[config.mk]
export PLATFORM = ihp-sg13g2
export DESIGN_NAME = hazard_controller
export DESIGN_NICKNAME = d
export VERILOG_FILES = /design/src/rtl/hazard_controller.sv
export SDC_FILE = /design/constraint.sdc
export NUM_CORES = 1
export LEC_CHECK = 0
export BUFFER_PORTS_ARGS = -buffer_cell sg13g2_buf_2
export CAP_MARGIN = 20
export CORE_MARGIN = 22
export CORE_UTILIZATION = 29
export DETAILED_ROUTE_END_ITERATION = 10
export GPL_TIMING_DRIVEN = 0
export PLACE_DENSITY = 0.68
export SLEW_MARGIN = 20
export SYNTH_ARGS = -nofsm -noshare
export SYNTH_HDL_FRONTEND = slang
export SYNTH_SLANG_ARGS = --single-unit
[constraint.sdc]
create_clock -name clk -period 1.3 [get_ports clk]
set_input_delay 0.26 -clock clk [delete_from_list [all_inputs] [get_ports clk]]
set_output_delay 0.26 -clock clk [all_outputs]
set_load 0.005 [all_outputs]
[src/rtl/hazard_controller.sv]
// Pipeline hazard/sequencing controller: load-use stalls, taken-branch squash, halt/drain.
// Optional HAZARD_PERF_CNT_EN adds saturating stall-cycle and flush performance counters.
module hazard_controller #(
    parameter int LOAD_STALL_CYCLES = 1,
    parameter int DRAIN_CYCLES      = 4
) (
    input  logic        clk,
    input  logic        rst_n,
    input  logic [31:0] id_instruction,
    input  logic        ex_mem_read,
    input  logic [4:0]  ex_rt_addr,
    input  logic        branch_taken,
    output logic        pc_write,
    output logic        ifid_write,
    output logic        ifid_flush,
    output logic        idex_flush,
    output logic        halted,
    output logic [31:0] stall_cycles,
    output logic [31:0] flush_count
);

    typedef enum logic [1:0] {
        S_RUN,
        S_STALL,
        S_DRAIN,
        S_HALTED
    } state_t;

    localparam logic [3:0] STALL_RELOAD = 4'(LOAD_STALL_CYCLES - 1);
    localparam logic [3:0] DRAIN_RELOAD = 4'(DRAIN_CYCLES);

    state_t      r_state;
    logic [3:0]  r_cnt;

    logic [5:0]  w_op;
    logic [4:0]  w_rs;
    logic [4:0]  w_rt;
    logic        w_uses_rt;
    logic        w_hazard;
    logic        w_halt_word;

    assign w_op        = id_instruction[31:26];
    assign w_rs        = id_instruction[25:21];
    assign w_rt        = id_instruction[20:16];
    assign w_uses_rt   = (w_op == 6'h00) || (w_op == 6'h04) ||
                         (w_op == 6'h05) || (w_op == 6'h2B);
    assign w_hazard    = ex_mem_read && (ex_rt_addr != 5'd0) &&
                         ((ex_rt_addr == w_rs) || (w_uses_rt && (ex_rt_addr == w_rt)));
    assign w_halt_word = (id_instruction == 32'hFFFF_FFFF);

    // Outputs are combinational; reset forces a full freeze-and-flush of the front end.
    always_comb begin
        pc_write   = 1'b1;
        ifid_write = 1'b1;
        ifid_flush = 1'b0;
        idex_flush = 1'b0;
        if (!rst_n) begin
            pc_write   = 1'b0;
            ifid_write = 1'b0;
            ifid_flush = 1'b1;
            idex_flush = 1'b1;
        end else begin
            case (r_state)
                S_RUN: begin
                    if (branch_taken) begin
                        ifid_flush = 1'b1;
                        idex_flush = 1'b1;
                    end else if (w_hazard || w_halt_word) begin
                        pc_write   = 1'b0;
                        ifid_write = 1'b0;
                        idex_flush = 1'b1;
                    end
                end
                default: begin
                    pc_write   = 1'b0;
                    ifid_write = 1'b0;
                    idex_flush = 1'b1;
                end
            endcase
        end
    end

    assign halted = rst_n && (r_state == S_HALTED);

    always_ff @(posedge clk or negedge rst_n) begin
        if (!rst_n) begin
            r_state <= S_RUN;
            r_cnt   <= 4'd0;
        end else begin
            case (r_state)
                S_RUN: begin
                    // A taken branch squashes the ID instruction, so its hazard/halt is moot.
                    if (!branch_taken) begin
                        if (w_hazard) begin
                            if (LOAD_STALL_CYCLES > 1) begin
                                r_state <= S_STALL;
                                r_cnt   <= STALL_RELOAD;
                            end
                        end else if (w_halt_word) begin
                            r_state <= S_DRAIN;
                            r_cnt   <= DRAIN_RELOAD;
                        end
                    end
                end
                S_STALL: begin
                    r_cnt <= r_cnt - 4'd1;
                    if (r_cnt == 4'd1) r_state <= S_RUN;
                end
                S_DRAIN: begin
                    r_cnt <= r_cnt - 4'd1;
                    if (r_cnt == 4'd1) r_state <= S_HALTED;
                end
                default: r_state <= S_HALTED;
            endcase
        end
    end

`ifdef HAZARD_PERF_CNT_EN
    logic [31:0] r_stall_cycles;
    logic [31:0] r_flush_count;
    logic        w_stall_inc;

    assign w_stall_inc = !pc_write && ((r_state == S_RUN) || (r_state == S_STALL));

    always_ff @(posedge clk or negedge rst_n) begin
        if (!rst_n) begin
            r_stall_cycles <= 32'd0;
            r_flush_count  <= 32'd0;
        end else begin
            if (w_stall_inc && (r_stall_cycles != 32'hFFFF_FFFF))
                r_stall_cycles <= r_stall_cycles + 32'd1;
            if (ifid_flush && (r_flush_count != 32'hFFFF_FFFF))
                r_flush_count <= r_flush_count + 32'd1;
        end
    end

    assign stall_cycles = r_stall_cycles;
    assign flush_count  = r_flush_count;
`else
    assign stall_cycles = 32'd0;
    assign flush_count  = 32'd0;
`endif

endmodule

---- After elaboration in Yosys (flattened, before gate mapping) ----
Cells that the tools add are included.
word-level totals
  flip-flop bits (word level) ............. 6
  latch bits .............................. 0
  memory bits (writable) .................. 0
  memory bits (read-only) ................. 0
  output and inout bits ................... 69
  word-level logic and storage cells ...... 55
  memories ................................ 0
cells by class
  add/sub/neg operators ................... 1
  multiply operators ...................... 0
  divide/modulo/power cells ............... 0
  order comparisons ....................... 0
  equal/unequal tests ..................... 15
  shift-type cells ........................ 0
  multiplexer cells ....................... 21
  bitwise operators ....................... 0
  reduce and logical (&&, ||, !) cells .... 16
operators by type and width
  cell                    count
  $eq A32 B32 Y1 const B  1
  $eq A6 B3 Y1 const B    2
  $mux W4                 3
  $mux W1                 11
  $eq A5 B5 Y1            2
  $mux W2                 5
  $ne A2 B2 Y1 const B    5
  $pmux W4 S2             1
  $eq A6 B6 Y1 const B    1
  $logic_not A6 Y1        1
  $pmux W2 S3             1
  $logic_or A1 B1 Y1      5
  $reduce_and A5 Y1       1
  $reduce_bool A5 Y1      1
  $eq A2 B2 Y1 const B    2
  $eq A4 B1 Y1 const B    1
  $logic_and A1 B1 Y1     4
  $reduce_and A4 Y1       1
  $sub A4 B1 Y4 const B   1
  $eq A2 B1 Y1 const B    1
  $logic_not A2 Y1        1
  $reduce_bool A2 Y1      1
  $reduce_or A2 Y1        1

---- Logic depth before layout (Yosys ltp) ----
Gate-level depths: netlist of the first run.
  depth in word-level cells ............... 12
  mapped depth ............................ 6

---- Worst setup path after synthesis of the first run ----
Ideal clock, no wire load.
  path type ............................... input-to-output
  start point ............................. input ex_rt_addr[3]
  end point ............................... output pc_write
  arrival time ............................ 0.931 ns
  data required time ...................... 1.040 ns
  slack ................................... 0.109 ns
  cell stages on the path ................. 6
  path through ............................ or4_1 > o21ai_1 > or4_2 > nand3_1 > o21ai_1 > buf_1
between the ends
  cells in the longest elaborated chain, start to end .. 9
  elaborated cells on any way between the ends .. 12
RTL lines
  item                       line  source
  from (decl)                11    input logic [4:0] ex_rt_addr,
  $eq A5 B5 Y1               48    ((ex_rt_addr == w_rs) || (w_uses_rt && (ex_rt_addr == w_rt)));
  $logic_and A1 B1 Y1        48
  $logic_or A1 B1 Y1         48
  $logic_and A1 B1 Y1 (*)    47    assign w_hazard = ex_mem_read && (ex_rt_addr != 5'd0) &&
  $logic_or A1 B1 Y1 (*)     68    end else if (w_hazard || w_halt_word) begin
  $mux W1 (*) (4 in series)  n/a
  to (decl)                  13    output logic pc_write,
Mark *: on every way between the ends. The rest lies on a longest branch, timed or not.

---- Final worst setup path of the first run ----
  start point ............................. input ex_rt_addr[2]
  end point ............................... output idex_flush
between the ends
  cells in the longest elaborated chain, start to end .. 9
  elaborated cells on any way between the ends .. 12
RTL lines
  item                     line  source
  $eq A5 B5 Y1             48
  $logic_and A1 B1 Y1      48
  $logic_or A1 B1 Y1       48
  $logic_and A1 B1 Y1 (*)  47
  $logic_or A1 B1 Y1 (*)   68
  $mux W1 (*)              68
  $mux W1 (*)              65    if (branch_taken) begin
  $mux W1 (*)              63    case (r_state)
  $mux W1 (*)              57    if (!rst_n) begin
  to (decl)                16    output logic idex_flush,
Marked as above.

==> results of run 1 <==
==> logic make-up after synthesis <==
logic type / count (synthesis) / synth area share
compound gates: 13 / 0.0781
xor+xnor: 11 / 0.101
buf+inv: 70 / 0.316
flops: 6 / 0.186
mux: 2 / 0.0230
other cells: 1 / 0.00460
simple gates: 44 / 0.291
==> worst register-to-register path, stage by stage (launching register included) <==
cell and delay (ns):
dfrbpq_1 0.26, inv_1 0.09, nand2_1 0.11, a21o_1 0.13, nand4_1 0.11, a21oi_1 0.07
==> layout make-up <==
class / instances / area [um^2]
plain buffers: 65 / 472
clock buffers: 3 / 43.5
fillers: 332 / 2650
inverters: 5 / 27.2
multi-input cells: 70 / 793
flip-flops and latches: 6 / 294
tie cells: 64 / 464
repair buffers: 51 / 533
==> flip-flops by register name (all words and copies together) (netlist names) <==
| name | count |
|---|---|
| r_cnt | 4 |
| r_state | 2 |
==> stage by stage <==
| stage | TNS (ns) | total power [mW] | util |
|---|---|---|---|
| after floorplan | 0 | 0.321 | - |
| after global placement | -0.159 | 0.376 | 0.463 |
| after detailed placement | -0.210 | 0.378 | 0.465 |
| after CTS | -0.0713 | 0.512 | 0.488 |
| after global routing | -0.285 | 0.559 | 0.498 |
| final | -0.104 | 0.528 | 0.498 |
==> layout by cell type (no fill, tap or decap), types with 3 or more instances in the layout <==
master / count
nand2_1: 5
o21ai_1: 7
tielo: 64
a21oi_1: 4
buf_2: 42
dfrbpq_1: 6
buf_1: 70
xnor2_1: 9
buf_4: 3
nand2b_1: 4
buf_8: 3
inv_1: 5
nand4_1: 14
==> routing by layer <==
layer | up-vias | share of wire | GRT usage | routed length [um]
Metal4 | 0 | 0.0085 | 0 | 46
Metal1 | 614 | - | - | -
Metal3 | 10 | 0.44 | 0.0849 | 2370
Metal2 | 405 | 0.56 | 0.130 | 3020
Metal5 | - | 0 | 0 | 0
==> cell usage after synthesis, types with 3 or more instances <==
cell type,n
a21oi_1,4
o21ai_1,7
nand2b_1,4
nor2_1,3
xnor2_1,9
nand4_1,14
dfrbpq_1,6
inv_1,5
nand2_1,5
buf_1,65
==> path summary, 6_finish.rpt <==
kind / to / cells past startpoint / slack [ns] / start
max reg2reg: r_cnt[3]$_DFFE_PN0P_ / 5 / 0.41 / r_state[1]$_DFFE_PN0P_
min: r_state[1]$_DFFE_PN0P_ / 1 / 0.27 / rst_n
min in group clk: r_cnt[1]$_DFFE_PN0P_ / 2 / 0.33 / r_cnt[1]$_DFFE_PN0P_
max in group asynchronous: r_cnt[2]$_DFFE_PN0P_ / 2 / 0.86 / rst_n
max: idex_flush / 8 / -0.05 / ex_rt_addr[2]
min reg2reg: r_cnt[1]$_DFFE_PN0P_ / 2 / 0.33 / r_cnt[1]$_DFFE_PN0P_
==> power breakdown <==
group          switching (mW)  internal (mW)
registers                   0          0.241
logic                  0.0750         0.0890
clock network          0.0394         0.0838
==> what timing repair did <==
action | in CTS | in global routing
setup buffers | 2 | 3
resized for setup | 4 | 4
hold endpoints to repair | 0 | 0
hold buffers | 0 | 0
setup endpoints to repair | 3 | 3
pin swaps | 5 | 4
==> results.yml, run 1 <==
sta:
  final.setup.worst_slack_ns: -0.0525
  drv_fanout: 0
  finalHoldViolations: 0
  slew_violations: 0
  rsz0062_at_grt: "true"
  final.period_utilization: 1.04
  whs_ns: 0.269
  min_period_ns: 1.35
  worstMarginPinSlew_ns: 0.203
  fin_skew_ns: 0.00131
  max_freq_ghz: 0.739
  setup_viol: 2
  max_slew_margin: 0.919
floorplan:
  core_um2: 5270
  initial_core_util: 0.299
  boundaryPins: 110
  tap_cells: 0
  die_w_um: 118
  fp.dieH_um: 118
  dieArea_um2: 13900
  rows: 19
setup_path:
  cp_top_family: "simple AND/OR/NAND/NOR gates"
  path_buf_inv: 3
  cp_slowest_stage_delay_ns: 0.20
  crit_type: "input pin to output pin"
  slowest_stage: "or4_1"
  path_cells: "buf_16 -> or4_1 -> o21ai_1 -> or4_2 -> nand3_1 -> buf_1 -> nand2b_1 -> buf_2"
  critPathMaxFanout: 3
  endpoint_kind: "output pin"
  required_ns: 1.04
  crit_arrival_ns: 1.09
  startpoint_type: "input pin"
place:
  gp_congestion: 0.613
  dpl_cell_area_um2: 2450
  place_hpwl_mm: 4.93
  port_buffers: 45
  pre_cts_ws_ns: -0.107
  dp_cells: 256
grt:
  grt_max_degree: 9
  antenna_found_initial: 0
  grt_pass1_wl_mm: 7.62
  grt-ovfl-total: 0
  grt_pass1_vias: 1070
  grt_usage: 0.0523
yosys:
  yosysTopAreaCellShare: 0.299
  synth_area_leader_cell: "buf_1"
  ys.flop_type: "dfrbpq_1"
  ys_types: 26
  syn_inst: 147
  synth-seq-cells: 6
  avgSynthCellArea_um2: 10.7
  synth_area_leaders: "buf_1, dfrbpq_1, nand4_1"
  yosys_warnings: 1
  yosysSeqAreaShare: 0.186
  syn-cell-area_um2: 1580
clock_network:
  clkLatencyLatePin_ns: 0.16
  clk_pin_slew_ns: 0.03
  cts_tree: "built"
  cts_num_sinks: 6
  htree_levels: 1
  clockRootBuffer: "buf_4"
  cts.path.max_buffers: 2
  cts_buffers: 3
finish:
  syn_to_final_growth_pct: 66.4
  antenna_cells: 0
  layout.cells.non_filler: 264
  design_area_um2: 2630
  nets: 307
  drive_above_1_share: 0.201
routing:
  final_antenna_net_count: 0
  drt-initial-drc-count: 64
  drc: 0
  vias: 1029
  dr.pass1.iters: 4
  wl_per_cell_um: 20.6
  viasPerCell: 3.90
  wirelength_mm: 5.43
pwr:
  leakagePower_nw: 177
  ir_drop_mv: 1.36
  power.density_nw_per_um2: 201
status:
  status: "finished with violations"
  violations: "setup timing"
run:
  maxCapViolCount: 0
worst_hold_path:
  min_path_type: "input pin to asynchronous set/reset pin"
Power figures use the tool's default switching activity.
==> run 2: changes to the inputs <==
--- a/config.mk
+++ b/config.mk
@@ -9,6 +9,7 @@
 export CAP_MARGIN = 20
 export CORE_MARGIN = 22
 export CORE_UTILIZATION = 29
+export CTS_BUF_LIST = sg13g2_buf_8 sg13g2_buf_16
 export DETAILED_ROUTE_END_ITERATION = 10
 export GPL_TIMING_DRIVEN = 0
 export PLACE_DENSITY = 0.68
==> results.yml, run 2 (same netlist as run 1, synthesis figures left out) <==
finish:
  nets: 307
  final_common_cell: "buf_1"
  largest_registers: "r_cnt: 4 flops, r_state: 2 flops"
  largest_register_ffs: 4
  drive_above_1_share: 0.197
  final_cell_mix: "buf_1, tielo, buf_2, nand4_1, xnor2_1"
  regArea_um2: 294
  antenna_cells: 0
  fillers: 331
  syn_to_final_growth_pct: 67.9
  regMostFlops: "r_cnt"
  multi_input_area_um2: 789
setup_path:
  required_ns: 1.04
  rr_startpoint: "r_state[1]$_DFFE_PN0P_"
  crit_type: "input pin to output pin"
  slowest_stage: "or4_1"
  path_cells: "buf_16 -> or4_1 -> o21ai_1 -> or4_2 -> nand3_1 -> buf_1 -> nand2b_1 -> buf_2"
  endpoint_kind: "output pin"
  critPathMaxFanout: 3
  worst_r2r_path_depth: 5
  cp_slowest_stage_delay_ns: 0.20
  r2r_setup_slack_ns: 0.43
  r2r_end: "r_cnt[3]$_DFFE_PN0P_"
  crit_arrival_ns: 1.09
  startpoint_type: "input pin"
grt:
  grt_max_degree: 9
  grt_pass1_vias: 1068
  antenna_found_initial: 0
  grt_usage: 0.0532
  grt-ovfl-total: 0
  grt_pass1_wl_mm: 7.68
sta:
  fin_skew_ns: 0.000251
  finalHoldViolations: 0
  drv_fanout: 0
  max_freq_ghz: 0.739
  max_slew_margin: 0.924
  whs_ns: 0.310
  final.setup.worst_slack_ns: -0.0525
  rsz0062_at_grt: "true"
  setup_viol: 2
  final.period_utilization: 1.04
  min_period_ns: 1.35
  worstMarginPinSlew_ns: 0.190
  final.setup.tns_ns: -0.104
  slew_violations: 0
floorplan:
  core_um2: 5270
  boundaryPins: 110
  fp.dieH_um: 118
  tap_cells: 0
  rows: 19
  initial_core_util: 0.299
  dieArea_um2: 13900
  die_w_um: 118
place:
  place_hpwl_mm: 4.93
  port_buffers: 45
  gp_congestion: 0.613
pwr:
  ir_drop_mv: 1.97
  leakagePower_nw: 176
  p_total_mw: 0.625
  power.density_nw_per_um2: 236
routing:
  final_antenna_net_count: 0
  dr.pass1.iters: 4
  drt-initial-drc-count: 54
  vias: 1035
  drc: 0
  wirelength_mm: 5.45
  viasPerCell: 3.92
  wl_per_cell_um: 20.6
clock_network:
  cts_buffers: 3
  htree_levels: 1
  clockRootBuffer: "buf_8"
  cts_num_sinks: 6
  cts_hold_buf: 0
  cts.path.max_buffers: 2
  clk_pin_slew_ns: 0.02
  clkLatencyLatePin_ns: 0.12
  cts_tree: "built"
worst_hold_path:
  min_path_type: "input pin to asynchronous set/reset pin"
run:
  maxCapViolCount: 0
status:
  status: "finished with violations"
  violations: "setup timing"
run 2: changes by cell type in the layout (fill, tap and decap cells not counted):
| cell | change |
|---|---|
| buf_4 | -3 |
| buf_8 | +3 |
| nor2_1 | +1 |
| nor2_2 | -1 |
run 2: layout make-up:
class | count | share of cell area
Timing Repair Buffer | 51 | 0.201
Tie cell | 64 | 0.175
Buffer | 65 | 0.178
Multi-Input combinational cell | 70 | 0.298
Sequential cell | 6 | 0.111
Inverter | 5 | 0.0103
Clock buffer | 3 | 0.0267
run 2: per-layer routing:
layer / GRT usage / routed length, um
Metal2: 0.134 / 3060
Metal3: 0.0849 / 2330
Metal4: 0 / 34
Metal5: 0 / 27
run 2: timing repair:
action                                  in CTS  in global routing
pin swaps                                    5                  5
gates resized for setup                      4                  3
setup buffers                                2                  3
endpoints found under the setup margin       3                  3
run 2: how the worst max path moves through the flow:
stage / start / cells past startpoint / end
final: ex_rt_addr[2] / 8 / idex_flush
after global placement: ex_rt_addr[3] / 8 / pc_write
after detailed placement: ex_rt_addr[3] / 8 / pc_write
after CTS: ex_rt_addr[2] / 8 / pc_write
after global routing: ex_rt_addr[0] / 8 / pc_write
after floorplan: ex_rt_addr[3] / 6 / pc_write
run 2: power by group:
group,internal [mW],switching (mW)
Clock,0.169,0.0502
Sequential,0.241,0
Combinational,0.0890,0.0751
run 2: stage by stage:
step / instance area [um^2] / setup WS (ns) / instances / utilization
floorplan: 2040 / 0.109 / 210 / -
global placement: 2440 / -0.0883 / 255 / 0.463
detailed placement: 2450 / -0.107 / 256 / 0.465
CTS: 2600 / -0.0609 / 261 / 0.493
global route: 2650 / -0.118 / 264 / 0.503
finish: 2650 / -0.0525 / 264 / 0.503
run 2: critical path: cells and delay by family:
kind,cells,cell delay [ns]
buf+inv,3,0.23
compound gates,1,0.11
simple gates,4,0.50
==> run 3: changes to the inputs <==
--- a/config.mk
+++ b/config.mk
@@ -9,10 +9,9 @@
 export CAP_MARGIN = 20
 export CORE_MARGIN = 22
 export CORE_UTILIZATION = 29
-export CTS_BUF_LIST = sg13g2_buf_8 sg13g2_buf_16
 export DETAILED_ROUTE_END_ITERATION = 10
 export GPL_TIMING_DRIVEN = 0
-export PLACE_DENSITY = 0.68
+export PLACE_DENSITY = 0.7
 export SLEW_MARGIN = 20
 export SYNTH_ARGS = -nofsm -noshare
 export SYNTH_HDL_FRONTEND = slang
==> constraint.sdc (replaced) <==
create_clock -name clk -period 1.12 [get_ports clk]
set_input_delay 0.224 -clock clk [delete_from_list [all_inputs] [get_ports clk]]
set_output_delay 0.224 -clock clk [all_outputs]
set_load 0.005 [all_outputs]
==> results.yml, run 3 (same netlist as run 1, synthesis figures left out) <==
sta:
  rsz0062_at_grt: "true"
  fin_skew_ns: 0.000714
  setup_viol: 3
  final.setup.worst_slack_ns: -0.159
  finalHoldViolations: 0
  slew_violations: 0
  max_slew_margin: 0.919
  whs_ns: 0.231
  max_freq_ghz: 0.782
  final.period_utilization: 1.14
  min_period_ns: 1.28
  worstMarginPinSlew_ns: 0.203
  drv_fanout: 0
grt:
  grt_pass1_wl_mm: 7.52
  grt_max_degree: 9
  grt_pass1_vias: 1013
  antenna_found_initial: 0
  grt_usage: 0.0515
  grt-ovfl-total: 0
clock_network:
  cts.path.max_buffers: 2
  clk_pin_slew_ns: 0.03
  clockRootBuffer: "buf_4"
  clkLatencyLatePin_ns: 0.16
  cts_num_sinks: 6
  cts_buffers: 3
  cts_hold_buf: 0
  htree_levels: 1
  cts_tree: "built"
setup_path:
  critPathMaxFanout: 3
  crit_type: "input pin to output pin"
  crit_arrival_ns: 1.05
  startpoint_type: "input pin"
  required_ns: 0.90
  endpoint_kind: "output pin"
routing:
  drc: 0
  viasPerCell: 3.90
  wirelength_mm: 5.40
  dr.pass1.iters: 4
  final_antenna_net_count: 0
  wl_per_cell_um: 20.6
  vias: 1022
  drt-initial-drc-count: 52
pwr:
  ir_drop_mv: 1.54
  p_total_mw: 0.619
  leakagePower_nw: 178
  power.density_nw_per_um2: 235
status:
  status: "finished with violations"
  violations: "setup timing"
finish:
  drive_above_1_share: 0.214
  syn_to_final_growth_pct: 66.4
  antenna_cells: 0
  nets: 305
  largest_register_ffs: 4
  final_common_cell: "buf_1"
  layout.cells.non_filler: 262
  regMostFlops: "r_cnt"
  largest_registers: "r_cnt: 4 flops, r_state: 2 flops"
  final_cell_mix: "buf_1, tielo, buf_2, nand4_1, xnor2_1"
  fillers: 335
floorplan:
  die_w_um: 118
  dieArea_um2: 13900
  boundaryPins: 110
  fp.dieH_um: 118
  core_um2: 5270
  initial_core_util: 0.299
  rows: 19
  tap_cells: 0
place:
  dp_cells: 256
  place_hpwl_mm: 4.91
  port_buffers: 45
  gp_congestion: 0.614
  pre_cts_ws_ns: -0.214
worst_hold_path:
  min_path_type: "input pin to asynchronous set/reset pin"
run:
  maxCapViolCount: 0
## run 3: cell types whose count changed in the layout (fill, tap and decap cells not counted), sizes merged
cell	previous run	this run
buf	119	117
## run 3: timing repair
| item | CTS | global route |
|---|---|---|
| setup buffers | 3 | 2 |
| pin swaps | 6 | 5 |
| resized for setup | 5 | 6 |
| endpoints found under the setup margin | 3 | 9 |
## run 3: path summary, 6_finish.rpt
kind	endpoint	from	slack, ns	depth (start not counted)
max in group asynchronous	r_cnt[0]$_DFFE_PN0P_	rst_n	0.71	2
hold / removal	r_state[1]$_DFFE_PN0P_	rst_n	0.23	1
setup / recovery	pc_write	ex_rt_addr[4]	-0.16	8
setup reg to reg	r_cnt[3]$_DFFE_PN0P_	r_state[1]$_DFFE_PN0P_	0.27	5
hold reg to reg	r_state[1]$_DFFE_PN0P_	r_state[0]$_DFFE_PN0P_	0.33	1
min in group clk	r_state[1]$_DFFE_PN0P_	r_state[0]$_DFFE_PN0P_	0.33	1
## run 3: per-layer routing
| layer | track usage | up-vias | wire, um |
|---|---|---|---|
| Metal1 | - | 607 | - |
| Metal2 | 0.132 | 409 | 3070 |
| Metal3 | 0.0806 | 6 | 2300 |
| Metal4 | 0 | 0 | 32 |
| Metal5 | 0 | - | 0 |
## run 3: where the power goes
group / internal (mW) / switching, mW
Clock: 0.0974 / 0.0501
Combinational: 0.104 / 0.0871
Sequential: 0.280 / 0
## run 3: metrics by stage
step / instance area, um^2 / TNS, ns / util
2_1_floorplan: 2040 / 0 / -
3_3_place_gp: 2440 / -0.876 / 0.463
3_5_place_dp: 2450 / -0.864 / 0.465
4_1_cts: 2590 / -0.380 / 0.490
5_1_grt: 2630 / -0.725 / 0.498
6_report: 2630 / -0.356 / 0.498
## run 3: worst max-delay path: stages
cell and delay (ns):
buf_2 0.08, xnor2_1 0.09, nand4_1 0.12, or4_2 0.26, nand3_1 0.06, o21ai_1 0.07, buf_1 0.08, buf_2 0.07
## run 3: final cells by class
cell class | instances | area, um^2 | area share
multi-input combinational | 70 | 797 | 0.303
timing repair buffer | 49 | 528 | 0.201
buffer | 65 | 472 | 0.180
tie | 64 | 464 | 0.177
sequential | 6 | 296 | 0.113
clock buffer | 3 | 43.5 | 0.0166
inverter | 5 | 27.2 | 0.0104
